==> config.mk <==
export PLATFORM = ihp-sg13g2
export DESIGN_NAME = reg_scoreboard
export DESIGN_NICKNAME = d
export VERILOG_FILES = /design/src/rtl/reg_scoreboard.sv
export SDC_FILE = /design/constraint.sdc
export NUM_CORES = 1
export LEC_CHECK = 0
export BUFFER_PORTS_ARGS = -buffer_cell sg13g2_buf_2
export CAP_MARGIN = 25
export CORE_MARGIN = 35
export CORE_UTILIZATION = 45
export DETAILED_ROUTE_END_ITERATION = 8
export PLACE_DENSITY = 0.66
export SYNTH_ARGS = -nofsm -noshare
export SYNTH_HDL_FRONTEND = slang
export SYNTH_SLANG_ARGS = --single-unit
==> constraint.sdc <==
create_clock -name clk -period 4.3 [get_ports clk]
set_clock_uncertainty 0.15 [all_clocks]
set_input_delay 1.075 -clock clk [delete_from_list [all_inputs] [get_ports clk]]
set_output_delay 1.075 -clock clk [all_outputs]
set_load 0.03 [all_outputs]
==> src/rtl/reg_scoreboard.sv <==
`default_nettype none
// ============================================================================
//  Module      : reg_scoreboard
//  Description : GPR pending-write scoreboard for the ID stage. Tracks
//                long-latency destination registers, raises RAW/WAW/full
//                stalls, and keeps sticky spurious-completion and
//                stall-watchdog flags.
//  Revision    : 1.0 - initial release
// ============================================================================
module reg_scoreboard #(
  parameter int MAX_OUT = 4,
  parameter int TIMEOUT = 255
) (
  input  logic        clk,
  input  logic        rst,
  input  logic        id_valid,
  input  logic        id_read_en_1,
  input  logic        id_read_en_2,
  input  logic [4:0]  id_read_addr_1,
  input  logic [4:0]  id_read_addr_2,
  input  logic        id_write_en,
  input  logic [4:0]  id_write_addr,
  input  logic        id_long,
  input  logic        ext_stall,
  input  logic        done_en,
  input  logic [4:0]  done_addr,
  input  logic        flush,
  output logic        stall_id,
  output logic [1:0]  stall_reason,
  output logic [31:0] pending,
  output logic [3:0]  out_count,
  output logic        err_spurious,
  output logic        stall_timeout
);

  localparam logic [1:0] c_reason_none = 2'b00;
  localparam logic [1:0] c_reason_raw  = 2'b01;
  localparam logic [1:0] c_reason_waw  = 2'b10;
  localparam logic [1:0] c_reason_full = 2'b11;
  localparam logic [3:0] c_max_out     = MAX_OUT[3:0];
  localparam logic [7:0] c_timeout     = TIMEOUT[7:0];

  logic [31:0] pending_q, pending_d;
  logic [3:0]  out_count_q, out_count_d;
  logic [7:0]  stall_cnt_q, stall_cnt_d;
  logic        err_spurious_q, err_spurious_d;
  logic        stall_timeout_q, stall_timeout_d;

  logic [31:0] w_clr_mask;
  logic [31:0] w_set_mask;
  logic [31:0] w_eff;
  logic        w_clr_any;
  logic        w_set_any;
  logic        w_raw;
  logic        w_waw;
  logic        w_full;
  logic        w_issue;

  // Completion mask: only a pending register can be retired (bit 0 is never pending).
  always_comb begin
    w_clr_mask = '0;
    if (done_en && pending_q[done_addr]) begin
      w_clr_mask[done_addr] = 1'b1;
    end
  end

  assign w_eff     = pending_q & ~w_clr_mask;
  assign w_clr_any = |w_clr_mask;

  // Hazard detection against the scoreboard with same-cycle completions already retired.
  always_comb begin
    w_raw  = id_valid &&
             ((id_read_en_1 && (id_read_addr_1 != 5'd0) && w_eff[id_read_addr_1]) ||
              (id_read_en_2 && (id_read_addr_2 != 5'd0) && w_eff[id_read_addr_2]));
    w_waw  = id_valid && id_write_en && (id_write_addr != 5'd0) && w_eff[id_write_addr];
    // $0 is never tracked, so a long write to it can never need a slot.
    w_full = id_valid && id_long && id_write_en && (id_write_addr != 5'd0) &&
             (out_count_q == c_max_out) && !w_clr_any;
  end

  // Stall decision and prioritised reason code.
  always_comb begin
    stall_id     = w_raw || w_waw || w_full;
    stall_reason = c_reason_none;
    if (w_raw) begin
      stall_reason = c_reason_raw;
    end else if (w_waw) begin
      stall_reason = c_reason_waw;
    end else if (w_full) begin
      stall_reason = c_reason_full;
    end
  end

  assign w_issue = id_valid && !stall_id && !ext_stall && !flush;

  // New pending bit for an issued long-latency write to a real GPR.
  always_comb begin
    w_set_mask = '0;
    if (w_issue && id_long && id_write_en && (id_write_addr != 5'd0)) begin
      w_set_mask[id_write_addr] = 1'b1;
    end
  end

  assign w_set_any = |w_set_mask;

  // Next-state: scoreboard, occupancy, watchdog counter and sticky flags.
  always_comb begin
    if (flush) begin
      pending_d   = '0;
      out_count_d = '0;
    end else begin
      // Clear applied before set so a same-address retire+issue stays pending.
      pending_d   = (pending_q & ~w_clr_mask) | w_set_mask;
      out_count_d = out_count_q + {3'b000, w_set_any} - {3'b000, w_clr_any};
    end

    if (!stall_id) begin
      stall_cnt_d = 8'd0;
    end else if (stall_cnt_q == 8'hFF) begin
      stall_cnt_d = 8'hFF;
    end else begin
      stall_cnt_d = stall_cnt_q + 8'd1;
    end

    err_spurious_d  = err_spurious_q || (done_en && !pending_q[done_addr]);
    stall_timeout_d = stall_timeout_q || (stall_id && (stall_cnt_d == c_timeout));
  end

  // State registers with asynchronous active-low reset.
  always_ff @(posedge clk or negedge rst) begin
    if (!rst) begin
      pending_q       <= '0;
      out_count_q     <= '0;
      stall_cnt_q     <= '0;
      err_spurious_q  <= 1'b0;
      stall_timeout_q <= 1'b0;
    end else begin
      pending_q       <= pending_d;
      out_count_q     <= out_count_d;
      stall_cnt_q     <= stall_cnt_d;
      err_spurious_q  <= err_spurious_d;
      stall_timeout_q <= stall_timeout_d;
    end
  end

  assign pending       = pending_q;
  assign out_count     = out_count_q;
  assign err_spurious  = err_spurious_q;
  assign stall_timeout = stall_timeout_q;

endmodule
`default_nettype wire

==> results of run 1 <==
-- worst register-to-register path, stage by stage (launching register included) --
cell and delay [ns]:
dfrbpq_1 0.32, mux2_1 0.16, nand4_1 0.18, and4_1 0.19, o21ai_1 0.22, buf_1 0.13, o21ai_1 0.09, a22oi_1 0.11
and4_1 0.22, nor3_2 0.06, buf_1 0.09, buf_1 0.13, nor3_2 0.28, buf_1 0.23, nand2b_1 0.11, o21ai_1 0.12
-- worst min-delay path by stage --
stage,to,slack [ns]
after global placement,err_spurious,0.12
after floorplan,stall_cnt_q[0],0.13
after detailed placement,err_spurious,0.13
after CTS,err_spurious,0.14
after global routing,err_spurious,0.15
final,err_spurious,0.14
-- through the flow --
stage	util, %	worst slack (ns)	hold WS (ns)
floorplan	-	0.304	0.129
global placement	50.1	0.00863	0.123
detailed placement	50.1	-0.106	0.128
CTS	51.1	0.0160	0.143
global route	52.5	-0.0239	0.154
finish	52.5	0.0866	0.139
-- power by group through the flow --
| stage | clock (mW) | sequential [mW] | combinational [mW] |
|---|---|---|---|
| floorplan | 0 | 0.592 | 0.0786 |
| global placement | 0 | 0.591 | 0.118 |
| detailed placement | 0 | 0.591 | 0.119 |
| CTS | 0.188 | 0.582 | 0.120 |
| global route | 0.202 | 0.582 | 0.135 |
| finish | 0.184 | 0.582 | 0.127 |
-- state kept, by name, summed over array words and instances (netlist names) --
name,cells
pending,32
stall_cnt_q,8
out_count,4
err_spurious,1
stall_timeout,1
-- layout by cell type, fill, tap and decap left out, drive strengths merged --
cell,netlist,routed
a22oi,26,26
nand2,53,53
nand3,38,38
nor3,18,18
a221oi,11,11
buf,48,169
and4,5,5
inv,42,44
nand2b,12,12
xnor2,6,6
nor2b,12,12
a21oi,76,76
and3,8,8
and2,26,26
nand4,10,10
mux2,24,24
dfrbpq,46,46
or3,2,2
nor4,11,11
a21o,11,11
nand3b,8,8
nor2,85,85
mux4,3,3
o21ai,33,33
or2,10,10
or4,3,3
-- metal layers --
layer	vias to the layer above	wire length [um]
Metal1	2476	-
Metal4	21	2500
Metal2	2484	11700
Metal3	382	11200
Metal5	-	132
-- cell families (layout without fill, tap and decap cells) --
family	Yosys count	count (layout)	share of synthesized area [%]
AOI/OAI and AO/OA	157	157	19.7
xor gates and xnor gates	6	6	1.09
buffers and inverters	90	213	10.2
muxes	27	27	6.85
DFF	46	46	28.1
and+or+nand+nor	301	301	34.0
-- final cells by class --
| cell class | instances | share of cell area [%] |
|---|---|---|
| clock inverter | 2 | 0.121 |
| timing repair buffer | 160 | 14.9 |
| multi-input combinational | 491 | 55.9 |
| inverter | 42 | 2.56 |
| clock buffer | 9 | 1.45 |
| sequential | 46 | 25.0 |
-- what timing repair did --
action | in CTS | in global routing
setup endpoints to repair | 3 | 3
resized for setup | 1 | 27
setup buffers | 4 | 15
gates cloned | 0 | 0
endpoints found under the hold margin | 0 | 0
pin swaps | 2 | 16
==> flow_metrics.tcl, run 1 <==
set metrics [dict create \
    ioPinCount 71 \
    crit_path_top_delay_cell "or4_1" \
    worstPathMaxFanout 7 \
    p_leak_nw 535 \
    grt_first_pass_wirelength_mm 37.0 \
    finalHoldViolations 0 \
    io_buffers 70 \
    syn2layout_area_growth_pct 12.2 \
    tritoncts "built" \
    p_clk_share_pct 20.6 \
    fmax_ghz 0.237 \
    sw_frac_of_total_pct 21.2 \
    worstSetupPathType "input port to primary output" \
    nNetsFinal 780 \
    synth_area_leader_cell "dfrbpq_1" \
    r2r_cells 15 \
    synth_top_area_share_pct 28.1 \
    drv_fanout 0 \
    clkLatencyLatePin_ns 0.25 \
    cts_max_path_buffers 2 \
    r2r_end "pending[3]" \
    die_h_um 204 \
    fill_cells 1068 \
    slew_headroom_pct 80.1 \
    drt_iter0_drc 530 \
    clockRootBuffer "buf_4" \
    numClockSinks 46 \
    top_usage_layer "Metal2" \
    tns_ns 0 \
    p_total_mw 0.893 \
    dp_cells 720 \
    ys_top_cells_by_area "dfrbpq_1, a21oi_1, nor2_1" \
    peakVddDrop_v 0.00144 \
    synthCells 627 \
    power_density_nw_per_um2 99.2 \
    critical_path_arrival_ns 2.99 \
    grt.overflow.total 0 \
    die-area_um2 41400 \
    htree_levels 3 \
    cp_num_cells 15 \
    num_antenna_cells 0 \
    drc 0 \
    fp.dieW_um 204 \
    start_util_pct 46.8 \
    combPwrFrac_pct 14.2 \
    critPathMaxStageDelay_ns 0.26 \
    placementRows 34 \
    rsz0062_at_grt "true" \
    reg2reg_setup_slack_ns 1.40 \
    vias 5363 \
    grt_util_metal2_pct 18.8 \
    setup_violations 0 \
    ys_seq_area_share_pct 28.1 \
    endpoint "stall_reason[0]" \
    crit_chain "buf_2 -> buf_4 -> mux2_1 -> and3_1 -> or4_1 -> buf_1 -> a21o_1 -> mux4_1 -> a21oi_1 -> a221oi_1 -> buf_2 -> nor2_2 -> nor2_2 -> o21ai_1 -> buf_2" \
    p_switching_mw 0.189 \
    ys_seq_elements 46 \
    use_metal4_pct 0.725 \
    core_um2 17100 \
    synth.most_common_cell "nor2_1" \
    crit-reg2reg-launch "pending[13]" \
    hold_class "flip-flop to flip-flop" \
    syn-mean-instance-area_um2 12.8 \
    cp-startpoint "done_addr[1]" \
    clk_pin_slew_ns 0.05 \
    hold_depth 1 \
    drtAntennaViolNets 0 \
    hpwlAfterDp_mm 20.9 \
    holdCritStartpoint "err_spurious" \
    internal_power_mw 0.703 \
    post_drt_wl_per_cell_um 34.1 \
    critPathCaptureType "primary output" \
    drive_above_1_share_pct 17.1 \
    dr.pass1.iters 5 \
    fin_crit_sh_pct 98.0 \
    synth_cell_types 37 \
    multiInputGateArea_um2 5030 \
    fin_crit_ns 4.21 \
    gp_congestion 0.531 \
    cts_made_buffers 9 \
    grt_util_metal3_pct 12.4 \
    totalWireLength_mm 25.6 \
    status "completed" \
    critical_path_required_ns 3.07 \
    grt_usage_pct 7.80 \
    ys.flop_type "dfrbpq_1" \
    critPathBufInv 5 \
    crit_family "buffers and inverters" \
    crit_path_start_kind "input port" \
    placed_cell_area_um2 8590 \
    antenna_found_initial 0 \
    stdcell_count 750 \
    synth_common_cells "nor2_1, a21oi_1, nand2_1" \
    syn_nets 657 \
    seq_area_um2 2250 \
    cpMostUsedCell "buf_2" \
    maxCapViolCount 0 \
    routed_via_density 7.15 \
    taps 0 \
    grt_pass1_vias 5050 \
    worst_pin_slew_ns 0.498 \
    grt_max_degree 9 \
    synthesis.area_um2 8020 \
    final_area_um2 9000 \
    postCtsHoldBufs 0 \
    p_seq_share_pct 65.2 \
    ys_warn_count 1 \
    slew_violations 0 \
]
Note: power is estimated with default switching activity, not from simulation.
==> run 2: changes to the inputs <==
==> config.mk (replaced) <==
export PLATFORM = ihp-sg13g2
export DESIGN_NAME = reg_scoreboard
export DESIGN_NICKNAME = d
export VERILOG_FILES = /design/src/rtl/reg_scoreboard.sv
export SDC_FILE = /design/constraint.sdc
export NUM_CORES = 1
export LEC_CHECK = 0
export CAP_MARGIN = 20
export CELL_PAD_IN_SITES_DETAIL_PLACEMENT = 1
export CELL_PAD_IN_SITES_GLOBAL_PLACEMENT = 2
export CORE_MARGIN = 35
export CORE_UTILIZATION = 40
export DETAILED_ROUTE_END_ITERATION = 8
export DONT_BUFFER_PORTS = 1
export PLACE_DENSITY = 0.84
export SYNTH_ARGS = -nofsm -noshare
export SYNTH_HDL_FRONTEND = slang
export SYNTH_SLANG_ARGS = --single-unit
==> run 2 against run 1 <==
Net effect: sequential share of layout area grew 3.0 points; register-to-register slack lost 0.10 ns; count of clock-buffer cells in the layout is the same; first-iteration DRC count shrank 8.7%; worst setup slack gained 0.045 ns; global-route usage is essentially flat; sequential power grew 1%; largest cell class unchanged.
==> flow_metrics.tcl, run 2 (synthesized netlist as in run 1, its figures left out) <==
set metrics [dict create \
    crit_family "compound AO/OA/AOI/OAI gates" \
    critical_path_required_ns 3.07 \
    crit_chain "nand3b_1 -> a21oi_1 -> or4_1 -> buf_1 -> a21oi_1 -> a221oi_1 -> o21ai_1 -> a221oi_1 -> nor2_2 -> nor2_2 -> nand2_1 -> buf_2" \
    nNetsFinal 669 \
    num_antenna_cells 0 \
    hpwlAfterDp_mm 21.6 \
    holdWs_ns 0.164 \
    vias 4979 \
    critical_path_arrival_ns 2.94 \
    grt_first_pass_wirelength_mm 38.9 \
    status "completed" \
    final_area_um2 8050 \
    top_usage_layer "Metal2" \
    worstPathMaxFanout 13 \
    drive_above_1_share_pct 5.79 \
    maxCapViolCount 0 \
    clk_pin_slew_ns 0.03 \
    taps 0 \
    ioPinCount 71 \
    start_util_pct 41.8 \
    numClockSinks 46 \
    power_density_nw_per_um2 118 \
    die-area_um2 44800 \
    setup_violations 0 \
    critPathCaptureType "primary output" \
    gp_congestion 0.546 \
    utilization_pct 41.9 \
    drv_fanout 0 \
    die_h_um 212 \
    largest_reg_flops 32 \
    syn2layout_area_growth_pct 0.317 \
    grt_pass1_vias 4796 \
    finalHoldViolations 0 \
    drtAntennaViolNets 0 \
    dr.pass1.iters 5 \
    final_cell_mix "nor2_1, a21oi_1, nand2_1" \
    worst_pin_slew_ns 0.505 \
    cts_made_buffers 9 \
    critPathMaxStageDelay_ns 0.28 \
    drt_iter0_drc 484 \
    placementRows 36 \
    slew_violations 0 \
    critPathBufInv 2 \
    fin_crit_ns 4.17 \
    fill_cells 1424 \
    tritoncts "built" \
    antenna_found_initial 0 \
    fin_crit_sh_pct 96.9 \
    hold_class "flip-flop to flip-flop" \
    crit_path_top_delay_cell "a221oi_1" \
    grt_util_metal2_pct 19.3 \
    grt_max_degree 47 \
    post_drt_wl_per_cell_um 42.4 \
    htree_levels 3 \
    fp.dieW_um 212 \
    grt_usage_pct 7.85 \
    cts_max_path_buffers 2 \
    core_um2 19200 \
    slew_headroom_pct 79.9 \
    clkLatencyLatePin_ns 0.19 \
    routed_via_density 7.79 \
    reg2reg_setup_slack_ns 1.30 \
    io_buffers 0 \
    worstSetupPathType "input port to primary output" \
    p_leak_nw 659 \
    p_total_mw 0.946 \
    drc 0 \
    totalWireLength_mm 27.1 \
    grt.overflow.total 0 \
    crit_path_start_kind "input port" \
    grt_util_metal3_pct 12.6 \
    fmax_ghz 0.240 \
    placed_cell_area_um2 7730 \
    peakVddDrop_v 0.00212 \
    postCtsHoldBufs 0 \
    use_metal4_pct 0.115 \
    tns_ns 0 \
    clockRootBuffer "buf_8" \
    layout_commonest_cell "nor2_1" \
]
## run 2: per-layer routing
layer | vias to the layer above | wire length, um
Metal3 | 278 | 12200
Metal5 | - | 41
Metal1 | 2255 | -
Metal2 | 2436 | 12900
Metal4 | 10 | 1920
## run 2: power by group
part           internal [mW]  switching (mW)  total, mW
logic                 0.0309          0.0496     0.0806
registers              0.583         0.00540      0.588
clock network          0.155           0.122      0.278
total                  0.769           0.177      0.946
## run 2: what timing repair did
item	CTS	global route
setup buffers	0	10
hold endpoints to repair	0	0
setup endpoints to repair	0	3
resized for setup	0	5
## run 2: through the flow
step / instances / setup WS [ns]
floorplan: 627 / 0.304
global placement: 618 / 0.145
detailed placement: 618 / 0.0742
CTS: 629 / 0.0579
global route: 639 / -0.0618
finish: 639 / 0.132
## run 2: final timing paths
check / start / to / cells past startpoint
min in group asynchronous: rst / out_count[1] / 0
max in group asynchronous: rst / pending[30] / 0
min: stall_cnt_q[0] / stall_cnt_q[0] / 1
max: done_addr[3] / stall_id / 12
min reg2reg: stall_cnt_q[0] / stall_cnt_q[0] / 1
max reg2reg: pending[15] / pending[11] / 14
## run 2: layout make-up
| class | instances | area, um^2 | area share, % |
|---|---|---|---|
| Multi-Input combinational cell | 491 | 4970 | 61.7 |
| Clock inverter | 2 | 10.9 | 0.135 |
| Sequential cell | 46 | 2250 | 28.0 |
| Timing Repair Buffer | 49 | 372 | 4.62 |
| Clock buffer | 9 | 212 | 2.64 |
| Inverter | 42 | 230 | 2.86 |
## run 2: worst register-to-register path, stage delays in order (launching register included)
cell and delay (ns):
dfrbpq_1 0.36, mux2_1 0.17, nand4_1 0.16, nand4_1 0.17, buf_1 0.15, a21oi_1 0.13, a21oi_2 0.17, buf_1 0.20
o21ai_1 0.14, nor4_2 0.19, nand2_2 0.16, nor4_2 0.42, buf_1 0.17, nand2_1 0.06, o21ai_1 0.06
==> run 3: changes to the inputs <==
--- a/config.mk
+++ b/config.mk
@@ -13,6 +13,7 @@
 export DETAILED_ROUTE_END_ITERATION = 8
 export DONT_BUFFER_PORTS = 1
 export PLACE_DENSITY = 0.84
+export REMOVE_ABC_BUFFERS = 1
 export SYNTH_ARGS = -nofsm -noshare
 export SYNTH_HDL_FRONTEND = slang
 export SYNTH_SLANG_ARGS = --single-unit
==> run 3 against run 2 <==
Net effect: non-clock buffer count shrank 17; final cell count shrank 2.7%; clock power shrank 2%; critical path depth unchanged; maximum frequency up 0.61%; sequential cell count did not move; via count down 2.8%; global-route usage is 0.30 points lower; first-iteration DRC count down 33%; final area shrank 1.5%; sequential share of layout area grew 0.43 points; critical endpoint unchanged; utilization decreased by 0.63 points.
==> flow_metrics.tcl, run 3 (synthesized netlist as in run 1, its figures left out) <==
set metrics [dict create \
    status "completed" \
    final_cell_mix "nor2_1, a21oi_1, nand2_1" \
    maxCapViolCount 0 \
    cp-startpoint "done_addr[1]" \
    grt.overflow.total 0 \
    routed_via_density 7.78 \
    holdCritStartpoint "stall_cnt_q[0]" \
    worst_pin_slew_ns 0.533 \
    p_leak_nw 670 \
    dr.pass1.iters 4 \
    slew_headroom_pct 78.7 \
    die-area_um2 44800 \
    placed_cell_area_um2 7680 \
    cts_made_buffers 9 \
    hpwlAfterDp_mm 21.0 \
    worstPathMaxFanout 22 \
    grt_max_degree 47 \
    gp_congestion 0.510 \
    critPathMaxStageDelay_ns 0.26 \
    critPathCaptureType "primary output" \
    clockRootBuffer "buf_8" \
    drt_iter0_drc 323 \
    drc 0 \
    r2r_cells 13 \
    fin_crit_sh_pct 96.3 \
    largest_reg_flops 32 \
    grt_first_pass_wirelength_mm 37.5 \
    critical_path_required_ns 3.07 \
    crit_path_start_kind "input port" \
    drv_fanout 0 \
    critical_path_arrival_ns 2.92 \
    holdWs_ns 0.172 \
    clk_pin_slew_ns 0.03 \
    crit-reg2reg-launch "pending[30]" \
    post_drt_wl_per_cell_um 41.8 \
    core_um2 19200 \
    slew_violations 0 \
    drtAntennaViolNets 0 \
    grt_usage_pct 7.55 \
    vias 4838 \
    rsz0062_at_grt "false" \
    fin_crit_ns 4.14 \
    hold_class "flip-flop to flip-flop" \
    io_buffers 0 \
    grt_pass1_vias 4734 \
    reg2reg_setup_slack_ns 1.36 \
    crit_family "simple AND/OR/NAND/NOR gates" \
    setup_violations 0 \
    die_h_um 212 \
    cpMostUsedCell "nor3_2" \
    nNetsFinal 652 \
    antenna_found_initial 0 \
    finalHoldViolations 0 \
    power_density_nw_per_um2 119 \
    ioPinCount 71 \
    placementRows 36 \
    crit_path_top_delay_cell "mux4_1" \
    syn2layout_area_growth_pct -1.20 \
    r2r_end "pending[23]" \
    peakVddDrop_v 0.00254 \
    fp.dieW_um 212 \
    crit_chain "mux2_1 -> a221oi_1 -> nor3_2 -> buf_2 -> a21oi_1 -> mux4_1 -> a22oi_1 -> and4_1 -> nor3_2 -> nor2_1 -> nand2_1 -> buf_4" \
    final_area_um2 7930 \
    num_antenna_cells 0 \
    numClockSinks 46 \
    clkLatencyLatePin_ns 0.18 \
    cp_num_cells 12 \
    whs_endpoint "stall_cnt_q[0]" \
    cts_max_path_buffers 2 \
    fmax_ghz 0.241 \
    worstSetupPathType "input port to primary output" \
    layout_commonest_cell "nor2_1" \
    taps 0 \
    critPathBufInv 2 \
    drive_above_1_share_pct 5.79 \
    htree_levels 3 \
    tritoncts "built" \
    totalWireLength_mm 26.0 \
    hold_depth 1 \
    start_util_pct 41.8 \
]
[run 3: changes by cell type in the layout (fill, tap and decap cells not counted), sizes merged]
cell  before  now
buf       58   41
[run 3: final cells by class]
class	count	area (um^2)
inverters	42	230
clock inverters	2	10.9
fillers	1433	11300
multi-input cells	491	4970
flip-flops and latches	46	2250
clock buffers	9	212
repair buffers	32	254
[run 3: worst max-delay path by stage]
stage	to	slack [ns]
global placement	stall_reason[0]	-0.00006
global route	stall_reason[1]	0.0006
detailed placement	stall_id	-0.03
floorplan	stall_id	0.10
CTS	stall_id	0.04
finish	stall_id	0.16
[run 3: through the flow]
step | instances | TNS [ns] | setup slack (ns) | util, % | power (mW)
2_1_floorplan | 579 | 0 | 0.103 | - | 0.647
3_5_place_dp | 611 | -0.0350 | -0.0345 | 40.0 | 0.673
6_report | 622 | 0 | 0.157 | 41.3 | 0.942
4_1_cts | 622 | 0 | 0.0352 | 41.2 | 0.946
3_3_place_gp | 611 | -0.0000635 | -0.0000635 | 40.0 | 0.672
5_1_grt | 622 | 0 | 0.000573 | 41.3 | 0.968
[run 3: where the power goes]
part / switching [mW] / internal (mW) / total (mW)
clock: 0.116 / 0.155 / 0.272
sequential: 0.00521 / 0.583 / 0.588
combinational: 0.0505 / 0.0310 / 0.0816
[run 3: metal layers]
metal	GRT usage (%)	share of wire, %	wire, um	vias up
Metal1	-	-	-	2226
Metal2	18.0	47	12200	2376
Metal3	12.5	46	12000	226
Metal4	0.192	6.4	1650	10
Metal5	0.0618	0.44	115	-
[run 3: repair_timing]
action | 4_1_cts | 5_1_grt
hold buffers | 0 | 0
gates resized for setup | 1 | 3
endpoints found under the setup margin | 3 | 3
endpoints found under the hold margin | 0 | 0
setup buffers | 0 | 0
